`config.mk`:
```
export PLATFORM = asap7
export DESIGN_NAME = w6link_host
export DESIGN_NICKNAME = d
export VERILOG_FILES = /design/src/rtl/w6link_pkg.sv /design/src/rtl/w6link_sync.sv /design/src/rtl/w6link_host.sv
export SDC_FILE = /design/constraint.sdc
export NUM_CORES = 1
export LEC_CHECK = 0
export ABC_CLOCK_PERIOD_IN_PS = 530
export BUFFER_PORTS_ARGS = -buffer_cell BUFx4_ASAP7_75t_R
export CAP_MARGIN = 20
export CORE_MARGIN = 1.5
export CORE_UTILIZATION = 53
export CORNER = TC
export DETAILED_ROUTE_END_ITERATION = 8
export MAX_ROUTING_LAYER = M5
export PLACE_DENSITY = 0.81
export SYNTH_ARGS = -nofsm -noshare
export SYNTH_HDL_FRONTEND = slang
export SYNTH_SLANG_ARGS = --single-unit
```
`constraint.sdc`:
```
# times in ps, capacitances in fF
create_clock -name clk -period 530 [get_ports clk]
set_clock_uncertainty 20 [all_clocks]
set_input_delay 0 -clock clk [delete_from_list [all_inputs] [get_ports clk]]
set_output_delay 0 -clock clk [all_outputs]
set_load 1 [all_outputs]
```
`src/rtl/w6link_pkg.sv`:
```
// Shared types and constants for both ends of the w6 debug link.
// Pure declarations; no logic.
package w6link_pkg;
  typedef enum logic [1:0] {
    IDLE,
    TURN,
    TX_SHIFT,
    RX_SHIFT
  } state_e;

  localparam int   BYTE_W  = 8;
  localparam logic DIR_H2D = 1'b1;
  localparam logic DIR_D2H = 1'b0;
endpackage

```
`src/rtl/w6link_sync.sv`:
```
// N-flop synchronizer for one asynchronous link input, N cycles of latency.
// Shared by the host and device ends; no backpressure.
module w6link_sync #(
  parameter int N = 2
) (
  input  logic clk_i,
  input  logic rst_i,
  input  logic d_i,
  output logic q_o
);
  logic [N-1:0] ff_q;

  always_ff @(posedge clk_i or posedge rst_i) begin
    if (rst_i) ff_q <= '0;
    else       ff_q <= (ff_q << 1) | N'(d_i);
  end

  assign q_o = ff_q[N-1];
endmodule

```
`src/rtl/w6link_host.sv`:
```
// Host end of the w6 link: one byte per 17*CLK_DIV cycles in either direction,
// RX preferred over TX, and an unconsumed rx byte blocks further RX starts.
module w6link_host
  import w6link_pkg::*;
#(
  parameter int CLK_DIV     = 4,
  parameter int SYNC_STAGES = 2
) (
  input  logic              clk,
  input  logic              rst,
  input  logic [BYTE_W-1:0] tx_data,
  input  logic              tx_valid,
  output logic              tx_ready,
  output logic [BYTE_W-1:0] rx_data,
  output logic              rx_valid,
  input  logic              rx_ready,
  output logic              busy,
  output logic              lk_clk,
  output logic              lk_dir,
  input  logic              lk_cts,
  input  logic              lk_rts,
  output logic              lk_in,
  input  logic              lk_out
);
  localparam int CNT_W = $clog2(CLK_DIV);

  logic cts_s, rts_s, out_s;

  w6link_sync #(.N(SYNC_STAGES)) u_sync_cts (.clk_i(clk), .rst_i(rst), .d_i(lk_cts), .q_o(cts_s));
  w6link_sync #(.N(SYNC_STAGES)) u_sync_rts (.clk_i(clk), .rst_i(rst), .d_i(lk_rts), .q_o(rts_s));
  w6link_sync #(.N(SYNC_STAGES)) u_sync_out (.clk_i(clk), .rst_i(rst), .d_i(lk_out), .q_o(out_s));

  state_e            state_q, state_d;
  logic [CNT_W-1:0]  cnt_q, cnt_d;
  logic [2:0]        bit_q, bit_d;
  logic              lk_clk_q, lk_clk_d;
  logic              dir_q, dir_d;
  logic              lk_in_q, lk_in_d;
  logic [BYTE_W-1:0] tx_hold_q, tx_hold_d;
  logic              tx_pend_q, tx_pend_d;
  logic [BYTE_W-1:0] shreg_q, shreg_d;
  logic [BYTE_W-1:0] rx_data_q, rx_data_d;
  logic              rx_valid_q, rx_valid_d;
  logic              last;

  always_ff @(posedge clk or posedge rst) begin
    if (rst) begin
      state_q    <= IDLE;
      cnt_q      <= '0;
      bit_q      <= '0;
      lk_clk_q   <= 1'b0;
      dir_q      <= DIR_D2H;
      lk_in_q    <= 1'b0;
      tx_hold_q  <= '0;
      tx_pend_q  <= 1'b0;
      shreg_q    <= '0;
      rx_data_q  <= '0;
      rx_valid_q <= 1'b0;
    end else begin
      state_q    <= state_d;
      cnt_q      <= cnt_d;
      bit_q      <= bit_d;
      lk_clk_q   <= lk_clk_d;
      dir_q      <= dir_d;
      lk_in_q    <= lk_in_d;
      tx_hold_q  <= tx_hold_d;
      tx_pend_q  <= tx_pend_d;
      shreg_q    <= shreg_d;
      rx_data_q  <= rx_data_d;
      rx_valid_q <= rx_valid_d;
    end
  end

  always_comb begin
    state_d    = state_q;
    cnt_d      = cnt_q;
    bit_d      = bit_q;
    lk_clk_d   = lk_clk_q;
    dir_d      = dir_q;
    lk_in_d    = lk_in_q;
    tx_hold_d  = tx_hold_q;
    tx_pend_d  = tx_pend_q;
    shreg_d    = shreg_q;
    rx_data_d  = rx_data_q;
    rx_valid_d = rx_valid_q;
    last       = (cnt_q == CNT_W'(CLK_DIV - 1));

    if (tx_valid && !tx_pend_q) begin
      tx_hold_d = tx_data;
      tx_pend_d = 1'b1;
    end
    if (rx_valid_q && rx_ready) rx_valid_d = 1'b0;

    unique case (state_q)
      IDLE: begin
        cnt_d = '0;
        // Draining the device takes priority; a held rx byte blocks RX entirely.
        if (rts_s && !rx_valid_q) begin
          dir_d   = DIR_D2H;
          state_d = TURN;
        end else if (tx_pend_q && cts_s) begin
          dir_d   = DIR_H2D;
          lk_in_d = tx_hold_q[BYTE_W-1];
          state_d = TURN;
        end
      end
      TURN: begin
        cnt_d = cnt_q + 1'b1;
        if (last) begin
          cnt_d    = '0;
          bit_d    = 3'd7;
          lk_clk_d = 1'b1;
          state_d  = (dir_q == DIR_H2D) ? TX_SHIFT : RX_SHIFT;
        end
      end
      TX_SHIFT, RX_SHIFT: begin
        cnt_d = cnt_q + 1'b1;
        if (last) begin
          cnt_d = '0;
          if (lk_clk_q) begin
            lk_clk_d = 1'b0;
            if (state_q == RX_SHIFT)  shreg_d = {shreg_q[BYTE_W-2:0], out_s};
            else if (bit_q != 3'd0)   lk_in_d = tx_hold_q[bit_q - 3'd1];
          end else if (bit_q == 3'd0) begin
            state_d = IDLE;
            dir_d   = DIR_D2H;
            lk_in_d = 1'b0;
            if (state_q == TX_SHIFT) begin
              tx_pend_d = 1'b0;
            end else begin
              rx_data_d  = shreg_q;
              rx_valid_d = 1'b1;
            end
          end else begin
            bit_d    = bit_q - 3'd1;
            lk_clk_d = 1'b1;
          end
        end
      end
      default: state_d = IDLE;
    endcase
  end

  assign tx_ready = !tx_pend_q;
  assign rx_data  = rx_data_q;
  assign rx_valid = rx_valid_q;
  assign busy     = (state_q != IDLE);
  assign lk_clk   = lk_clk_q;
  assign lk_dir   = dir_q;
  assign lk_in    = lk_in_q;
endmodule

```
==> impl_metrics.tcl, run 1 <==
set metrics [dict create \
    clk_latency_ps 54 \
    path_buf_inv 0 \
    hold_path_class "in2async" \
    cellInternalPower_w 0.000186 \
    worstSetupEndpoint "rx_data[5]" \
    via_per_inst 5.66 \
    netlist_top_cells_area "DFFASRHQNx1, OA21x2, NAND2x1" \
    port_buffers 28 \
    finalHoldViolCount 0 \
    first_global_vias 2030 \
    overflow 0 \
    critPathTopFamily "simple AND/OR/NAND/NOR gates" \
    nNetsFinal 328 \
    drt-m2-wl_microns 208 \
    avgSynthCellArea_sq_um 0.157 \
    die-area_sq_um 109 \
    seqPwrFrac 0.484 \
    path_max_fanout 16 \
    async_reset_ff_frac 1.00 \
    fin_cells 367 \
    pwr-share-comb 0.377 \
    postLayoutCoreUtil 0.731 \
    antenna_cells 0 \
    wl_per_cell_microns 1.52 \
    slew_viol_final 0 \
    critPathLaunchType "flop" \
    drv_cap 0 \
    yosysUniqueCellTypes 32 \
    postCtsSetupRepairBufs 0 \
    wl_m3_microns 273 \
    multi_input_area_sq_um 11.4 \
    endpoint_kind "flop" \
    crit_cells 4 \
    ff2ff_setup_slack_ps 240 \
    p_clk_frac 0.139 \
    worst_pin_slew_ps 140 \
    ff2ff_path_depth 4 \
    fmax_mhz 3450 \
    status "finished, final reports clean" \
    synth_area_sq_um 29.2 \
    leakage_nw 29.8 \
    cts.sinks 42 \
    drtPass1Iterations 3 \
    p_sw_frac 0.376 \
    finalCritPeriodShare 0.548 \
    yosysWarnings 1 \
    cts-root-buf "BUFx2" \
    seqCellArea_sq_um 15.9 \
    timing.critical_path.from "state_q[1]" \
    arrival_ps 307 \
    total_power_w 0.000298 \
    dr.first_iter.drc_count 38 \
    gp_routability_congestion 0.566 \
    crit_type "reg2reg" \
    vias 2077 \
    critPathSlowestCell "DFFASRHQNx1" \
    dp.cells 303 \
    io_pins 29 \
    crit_path_cell_trace "OR3x1, OR2x6, NOR2x2, OA21x2" \
    synth-seq-cells 42 \
    grtUsageTotal 0.0878 \
    clk_pin_slew_worst_paths_ps 38 \
    cts_htree_levels 2 \
    clockBufferDepth 2 \
    drt-total-wl_microns 558 \
    start_util 0.542 \
    wl_m4_microns 62 \
    nFillCells 263 \
    setup_viol 0 \
    die-width_microns 10.4 \
    crit_required_ps 547 \
    area_growth_pct 34.9 \
    cts_tree "done" \
    synthFlopType "DFFASRHQNx1" \
    power.density_mw_per_mm2 7550 \
    slowest_delay_ps 99 \
    synth-seq-area-share 0.545 \
    drive_gt1_frac 0.447 \
    power.switching_w 0.000112 \
    syn_inst 186 \
    cts_buffers 5 \
    reg2reg_to "rx_data[5]" \
    dp_hpwl_microns 353 \
    placement_rows 27 \
    yosysTopAreaCellShare 0.545 \
    core_area_sq_um 53.9 \
    drcViolationCount 0 \
    dieHeight_microns 10.4 \
    grt_max_degree 43 \
    rsz0062_at_grt "no" \
    cts-resized-gates 0 \
    stdcell_area_sq_um 39.4 \
    fin_tns_setup_ps 0 \
    detail-route-antenna-nets 0 \
    grt_pass1_wl_microns 951 \
    min_period_ps 290 \
    rr_startpoint "state_q[1]" \
    relSlewSlack 0.562 \
    yosys.area.top_type "DFFASRHQNx1" \
    irDropWorstVdd_uv 1980 \
    dpl_cell_area_sq_um 34.7 \
]
==> metal layers <==
metal,vias to the layer above,global-route usage,part of all wire
M7,-,-,0
M6,0,-,0
M5,0,0.0167,0.023
M4,13,0.0231,0.11
M3,144,0.133,0.49
M2,1106,0.156,0.37
M1,814,-,-
==> registers in the layout (all words and copies together), names as in the netlist, 2 cells and up <==
name             cells
rx_data              8
shreg_q              8
tx_hold_q            8
u_sync_rts.ff_q      2
u_sync_out.ff_q      2
state_q              2
u_sync_cts.ff_q      2
cnt_q                2
bit_q                3
==> worst min path at each step <==
| stage | from | cells past startpoint | end | slack (ps) |
|---|---|---|---|---|
| 4_1_cts | tx_valid | 5 | tx_pend_q | 0.1 |
| 5_1_grt | tx_valid | 5 | tx_pend_q | 4 |
| 3_5_place_dp | lk_cts | 1 | u_sync_cts.ff_q[0] | -7 |
| 3_3_place_gp | lk_cts | 1 | u_sync_cts.ff_q[0] | -7 |
| 2_1_floorplan | lk_cts | 0 | u_sync_cts.ff_q[0] | -30 |
| 6_report | rst | 5 | shreg_q[5] | 1 |
==> cell usage in the layout, fill, tap and decap left out, types with 2 or more instances in the layout <==
master / synthesis / layout
BUFx2: 3 / 63
DFFASRHQNx1: 42 / 42
TIEHIx1: 1 / 42
BUFx4: 0 / 28
INVx1: 23 / 23
NAND2x1: 23 / 23
OA21x2: 22 / 22
AND2x2: 13 / 13
AOI21x1: 9 / 9
AO21x1: 8 / 8
NOR2x1: 5 / 5
OR3x1: 5 / 5
AND4x1: 5 / 5
OAI21x1: 3 / 3
AND3x1: 3 / 3
OR2x2: 2 / 2
INVx4: 1 / 2
OAI22x1: 2 / 2
==> synthesized netlist by cell type (5+ instances only) <==
master,number
DFFASRHQNx1,42
INVx1,23
NAND2x1,23
OA21x2,22
AND2x2,13
AOI21x1,9
AO21x1,8
AND4x1,5
NOR2x1,5
OR3x1,5
==> worst reg2reg max path: stages (launching register included) <==
cell and delay [ps]:
DFFASRHQNx1 99, OR3x1 53, OR2x6 34, NOR2x2 35, OA21x2 35
==> area by class of cell <==
cell class	count	area share
clock inverters	1	0.00222
repair buffers	86	0.180
multi-input cells	112	0.288
well taps	54	0.0399
inverters	24	0.0277
clock buffers	6	0.0111
flip-flops and latches	42	0.404
tie cells	42	0.0466
==> stage by stage <==
stage / setup WS, ps / hold slack (ps)
final: 240 / 1.24
after global routing: 232 / 3.64
after CTS: 241 / 0.131
after detailed placement: 247 / -7.36
after global placement: 251 / -7.48
after floorplan: 271 / -30.4
==> cells by family (layout without fill, tap and decap cells) <==
family | after synthesis | in the layout | share of synthesized area
XOR/XNOR | 1 | 1 | 0.00549
AND/OR/NAND/NOR | 63 | 63 | 0.204
flip-flops | 42 | 42 | 0.545
AO/OA/AOI/OAI | 48 | 48 | 0.179
other | 1 | 42 | 0.00150
buffers and inverters | 31 | 117 | 0.0648
==> power by group through the flow <==
stage	Clock (W)	Combinational, W	Sequential, W
2_1_floorplan	0	0.0000993	0.000134
3_3_place_gp	0	0.000101	0.000146
3_5_place_dp	0	0.000103	0.000147
4_1_cts	0.0000420	0.000111	0.000144
5_1_grt	0.0000449	0.000118	0.000146
6_report	0.0000415	0.000112	0.000144
==> what timing repair did <==
item,4_1_cts,5_1_grt
endpoints found under the hold margin,55,0
endpoints found under the setup margin,0,0
hold buffers,57,0
No activity file was read; power rests on OpenSTA's default activity.
==> run 2, diff against run 1 <==
- ABC_CLOCK_PERIOD_IN_PS: 530 -> 230
- CORE_UTILIZATION: 53 -> 52
- PLACE_DENSITY: 0.81 -> 0.83
- clock period: 530 -> 230 ps (I/O delays scaled with it)
==> run 2 against run 1 <==
Effect of this change: the flow now finishes with violations (negative setup slack); clock power rose by 140%; register-to-register slack got worse by 260 ps; final cell count rose by 9.5%; first-iteration DRC count fell by 39%; flip-flop and latch count did not move; count of clock-buffer cells in the layout did not move; core utilization rose by 6.2 points; largest power group is now combinational cells; highest routed layer unchanged.
==> impl_metrics.tcl, run 2 (same netlist as run 1, synthesis figures left out) <==
set metrics [dict create \
    dieHeight_microns 10.5 \
    drtPass1Iterations 3 \
    cts_tree "done" \
    power.density_mw_per_mm2 18500 \
    slowest_delay_ps 81 \
    slew_viol_final 0 \
    wl_m4_microns 68 \
    critPathSlowestCell "DFFASRHQNx1" \
    timing.hold.ws_ps 1.87 \
    crit_path_cell_trace "AND2x4, OA211x2, OAI22x1, AO21x1, OA21x2" \
    crit_type "reg2reg" \
    io_pins 29 \
    grtUsageTotal 0.104 \
    via_per_inst 5.97 \
    drv_cap 0 \
    fin_cells 402 \
    arrival_ps 270 \
    gp_routability_congestion 0.541 \
    start_util 0.538 \
    final_common_cell "BUFx2" \
    port_buffers 28 \
    fmax_mhz 3990 \
    cts_buffers 5 \
    clockBufferDepth 2 \
    status "finished with violations" \
    fin_ws_ps -20.6 \
    wl_per_cell_microns 1.70 \
    nNetsFinal 363 \
    endpoint_kind "flop" \
    die-width_microns 10.5 \
    wl_m3_microns 374 \
    dp_hpwl_microns 377 \
    leakage_nw 36.2 \
    irDropWorstVdd_uv 5350 \
    drcViolationCount 0 \
    die-area_sq_um 110 \
    postLayoutCoreUtil 0.793 \
    first_global_vias 2295 \
    core_area_sq_um 54.3 \
    rsz0062_at_grt "yes" \
    finalHoldViolCount 0 \
    vias 2399 \
    finalCritPeriodShare 1.09 \
    antenna_cells 0 \
    drt-total-wl_microns 683 \
    dr.first_iter.drc_count 23 \
    area_growth_pct 47.4 \
    hold_path_class "in2async" \
    mostFrequentLayoutCells "BUFx2, DFFASRHQNx1, TIEHIx1, BUFx3, BUFx4" \
    path_max_fanout 4 \
    critPathTopFamily "compound AO/OA/AOI/OAI gates" \
    min_period_ps 251 \
    cts.sinks 42 \
    drive_gt1_frac 0.506 \
    cts-root-buf "BUFx2" \
    setup_viol 25 \
    grt_pass1_wl_microns 1120 \
    cts_htree_levels 2 \
    overflow 0 \
    worst_pin_slew_ps 124 \
    clk_latency_ps 56 \
    grt_max_degree 43 \
    detail-route-antenna-nets 0 \
    clk_pin_slew_worst_paths_ps 41 \
    critPathLaunchType "flop" \
    violations "negative setup slack" \
    relSlewSlack 0.614 \
    placement_rows 27 \
    drt-m2-wl_microns 222 \
    dp.cells 331 \
    path_buf_inv 0 \
    crit_required_ps 249 \
]
## run 2: changes by cell type in the layout (fill, tap and decap cells not counted), sizes merged
cell  change
NOR2      +1
BUF      +34
## run 2: worst paths after layout
path	from	endpoint	slack, ps	depth (start not counted)
min in group clk	rx_ready	rx_valid	9	7
setup / recovery	state_q[1]	lk_in	-21	5
max in group asynchronous	rst	lk_in	150	5
hold reg to reg	u_sync_cts.ff_q[0]	u_sync_cts.ff_q[1]	27	1
hold / removal	rst	tx_hold_q[5]	2	5
setup reg to reg	state_q[1]	lk_in	-21	5
## run 2: power by group
part	switching [W]	leakage, nW	total (W)	internal (W)
clock	0.0000711	0.512	0.0000997	0.0000287
combinational	0.000171	28.2	0.000386	0.000215
sequential	0.0000522	7.50	0.000312	0.000260
## run 2: metal layers
metal | vias to the layer above | share of wire | global-route usage
M4 | 18 | 0.10 | 0.0208
M7 | - | 0 | -
M1 | 885 | - | -
M2 | 1320 | 0.33 | 0.161
M3 | 176 | 0.55 | 0.179
M5 | 0 | 0.026 | 0.0227
M6 | 0 | 0 | -
## run 2: repair_timing
action,CTS,global route
endpoints found under the hold margin,55,0
resized for setup,4,6
hold buffers,58,0
cloned,1,0
pin swaps,10,4
setup endpoints to repair,25,27
setup buffers,4,1
## run 2: final cells by class
class                      instances  area (sq um)
timing repair buffer             120          10.3
tap                               54          1.57
multi-input combinational        113          11.8
sequential                        42          15.9
clock inverter                     1        0.0875
clock buffer                       6         0.437
inverter                          24          1.09
tie                               42          1.84
fill                             192          11.2
## run 2: stage by stage
step | setup WS [ps] | TNS [ps] | power [W] | cell area, sq um
finish | -20.6 | -267 | 0.000798 | 43.1
global route | -23.1 | -372 | 0.000821 | 43.1
CTS | -16.2 | -186 | 0.000775 | 42.7
detailed placement | -24.8 | -324 | 0.000649 | 37.3
global placement | -19.0 | -245 | 0.000644 | 37.3
floorplan | -27.8 | -351 | 0.000539 | 31.0
## run 2: worst register-to-register path, delay by kind of cell (launching register included)
| family | cells | stage delay, ps |
|---|---|---|
| AO/OA/AOI/OAI | 4 | 100 |
| flip-flops | 1 | 81 |
| AND/OR/NAND/NOR | 1 | 35 |
==> run 3, diff against run 2 <==
- ABC_CLOCK_PERIOD_IN_PS: 230 -> 260
- CORE_MARGIN: 1.5 -> 1
- CORE_UTILIZATION: 52 -> 53
- PLACE_DENSITY: 0.83 -> 0.81
- clock period: 230 -> 260 ps (I/O delays scaled with it)
==> run 3 against run 2 <==
Effect of this change: the run ends with negative hold slack unresolved; count of clock-buffer cells in the layout rose by 1; critical endpoint unchanged; flip-flop and latch count is the same; routed wire length down 18%; worst hold slack got worse by 2.0 ps; global-route usage up 0.41 points; final cell count is 5.5% lower; largest cell class unchanged; critical path type unchanged; core utilization down 3.9 points; cell area is 5.6% lower; die area decreased by 19%; first-iteration DRC count grew 22%; combinational power down 26%.
==> impl_metrics.tcl, run 3 (same netlist as run 1, synthesis figures left out) <==
set metrics [dict create \
    status "finished with violations" \
    violations "negative hold slack" \
    detail-route-antenna-nets 0 \
    clk_pin_slew_worst_paths_ps 37 \
    endpoint_kind "flop" \
    dp_slack_ps -1.79 \
    die-area_sq_um 88.8 \
    overflow 0 \
    min_period_ps 258 \
    crit_type "reg2reg" \
    critPathLaunchType "flop" \
    ff2ff_path_depth 5 \
    clockBufferDepth 2 \
    leakage_nw 31.5 \
    die-width_microns 9.43 \
    nNetsFinal 340 \
    area_growth_pct 39.2 \
    drcViolationCount 0 \
    cts_buffers 5 \
    path_max_fanout 5 \
    drtPass1Iterations 4 \
    grt_max_degree 43 \
    via_per_inst 5.80 \
    arrival_ps 276 \
    ff2ff_setup_slack_ps 2 \
    placement_rows 27 \
    dp_hpwl_microns 336 \
    final_common_cell "BUFx2" \
    start_util 0.542 \
    cts_tree "done" \
    setup_viol 0 \
    relSlewSlack 0.596 \
    rr_startpoint "state_q[1]" \
    slew_viol_final 0 \
    mostFrequentLayoutCells "BUFx2, DFFASRHQNx1, TIEHIx1, BUFx4" \
    fin_ws_ps 2.00 \
    wl_per_cell_microns 1.48 \
    irDropWorstVdd_uv 4020 \
    antenna_cells 0 \
    core_area_sq_um 53.9 \
    grtUsageTotal 0.108 \
    cts_htree_levels 2 \
    power.density_mw_per_mm2 15900 \
    fin_tns_setup_ps 0 \
    hold_path_class "in2async" \
    fmax_mhz 3880 \
    clk_latency_ps 53 \
    grt_pass1_wl_microns 919 \
    wl_m4_microns 62 \
    cts.sinks 42 \
    drive_gt1_frac 0.475 \
    total_power_w 0.000645 \
    cts-root-buf "BUFx2" \
    drt-m2-wl_microns 204 \
    vias 2203 \
    timing.hold.ws_ps -0.110 \
    drt-total-wl_microns 562 \
    port_buffers 28 \
    rsz0062_at_grt "no" \
    dieHeight_microns 9.43 \
    io_pins 29 \
    crit_required_ps 278 \
    dr.first_iter.drc_count 28 \
    finalHoldViolCount 1 \
    reg2reg_to "lk_in" \
    first_global_vias 2029 \
    finalCritPeriodShare 0.992 \
    worst_pin_slew_ps 129 \
    drv_cap 0 \
    gp_routability_congestion 0.538 \
    wl_m3_microns 284 \
]
run 3: cell count changes in the layout (fill, tap and decap cells not counted):
cell / delta
BUFx3: -17
BUFx6f: -5
AND2x2: +4
AND2x4: -4
BUFx2: -1
BUFx4: +1
INVx3: +1
INVx4: -1
OR3x1: -1
OR3x2: +1
run 3: what timing repair did:
item                                   4_1_cts  5_1_grt
hold buffers                                55        1
pin swaps                                    0        4
gates resized for setup                      2        1
setup endpoints to repair                    9        8
cloned                                       1        0
setup buffers                                0        3
endpoints found under the hold margin       55        1
run 3: per-layer routing:
layer / part of all wire / vias up / GRT usage
M7: 0 / - / -
M6: 0 / 0 / -
M5: 0.018 / 0 / 0.0209
M4: 0.11 / 14 / 0.0307
M3: 0.51 / 154 / 0.167
M2: 0.36 / 1195 / 0.185
M1: - / 840 / -
run 3: stage by stage:
step                instances   util  area (sq um)
floorplan                 227      -          31.0
global placement          312  0.659          35.5
detailed placement        312  0.659          35.5
CTS                       376  0.748          40.3
global route              380  0.754          40.7
finish                    380  0.754          40.7
run 3: final cells by class:
type,count,area (sq um)
Clock buffer,7,0.510
Clock inverter,1,0.0729
Fill cell,257,13.3
Inverter,24,1.09
Multi-Input combinational cell,113,11.6
Sequential cell,42,15.9
Tap cell,54,1.57
Tie cell,42,1.84
Timing Repair Buffer,97,8.08
run 3: report_power, final:
group          switching (W)  internal [W]
combinational       0.000136      0.000149
clock              0.0000590     0.0000287
sequential         0.0000429      0.000230
run 3: worst max-delay path: stages (launching register included):
cell and delay (ps):
DFFASRHQNx1 84, AND2x4 36, OA211x2 40, OAI22x1 21, AO21x1 20, OA21x2 20
run 3: how the worst max path moves through the flow:
stage / start / end / depth (start not counted)
floorplan: state_q[1] / rx_data[0] / 6
global placement: state_q[1] / rx_data[5] / 4
detailed placement: state_q[1] / rx_data[6] / 4
CTS: state_q[1] / bit_q[1] / 6
global route: state_q[1] / bit_q[1] / 6
finish: state_q[1] / lk_in / 5
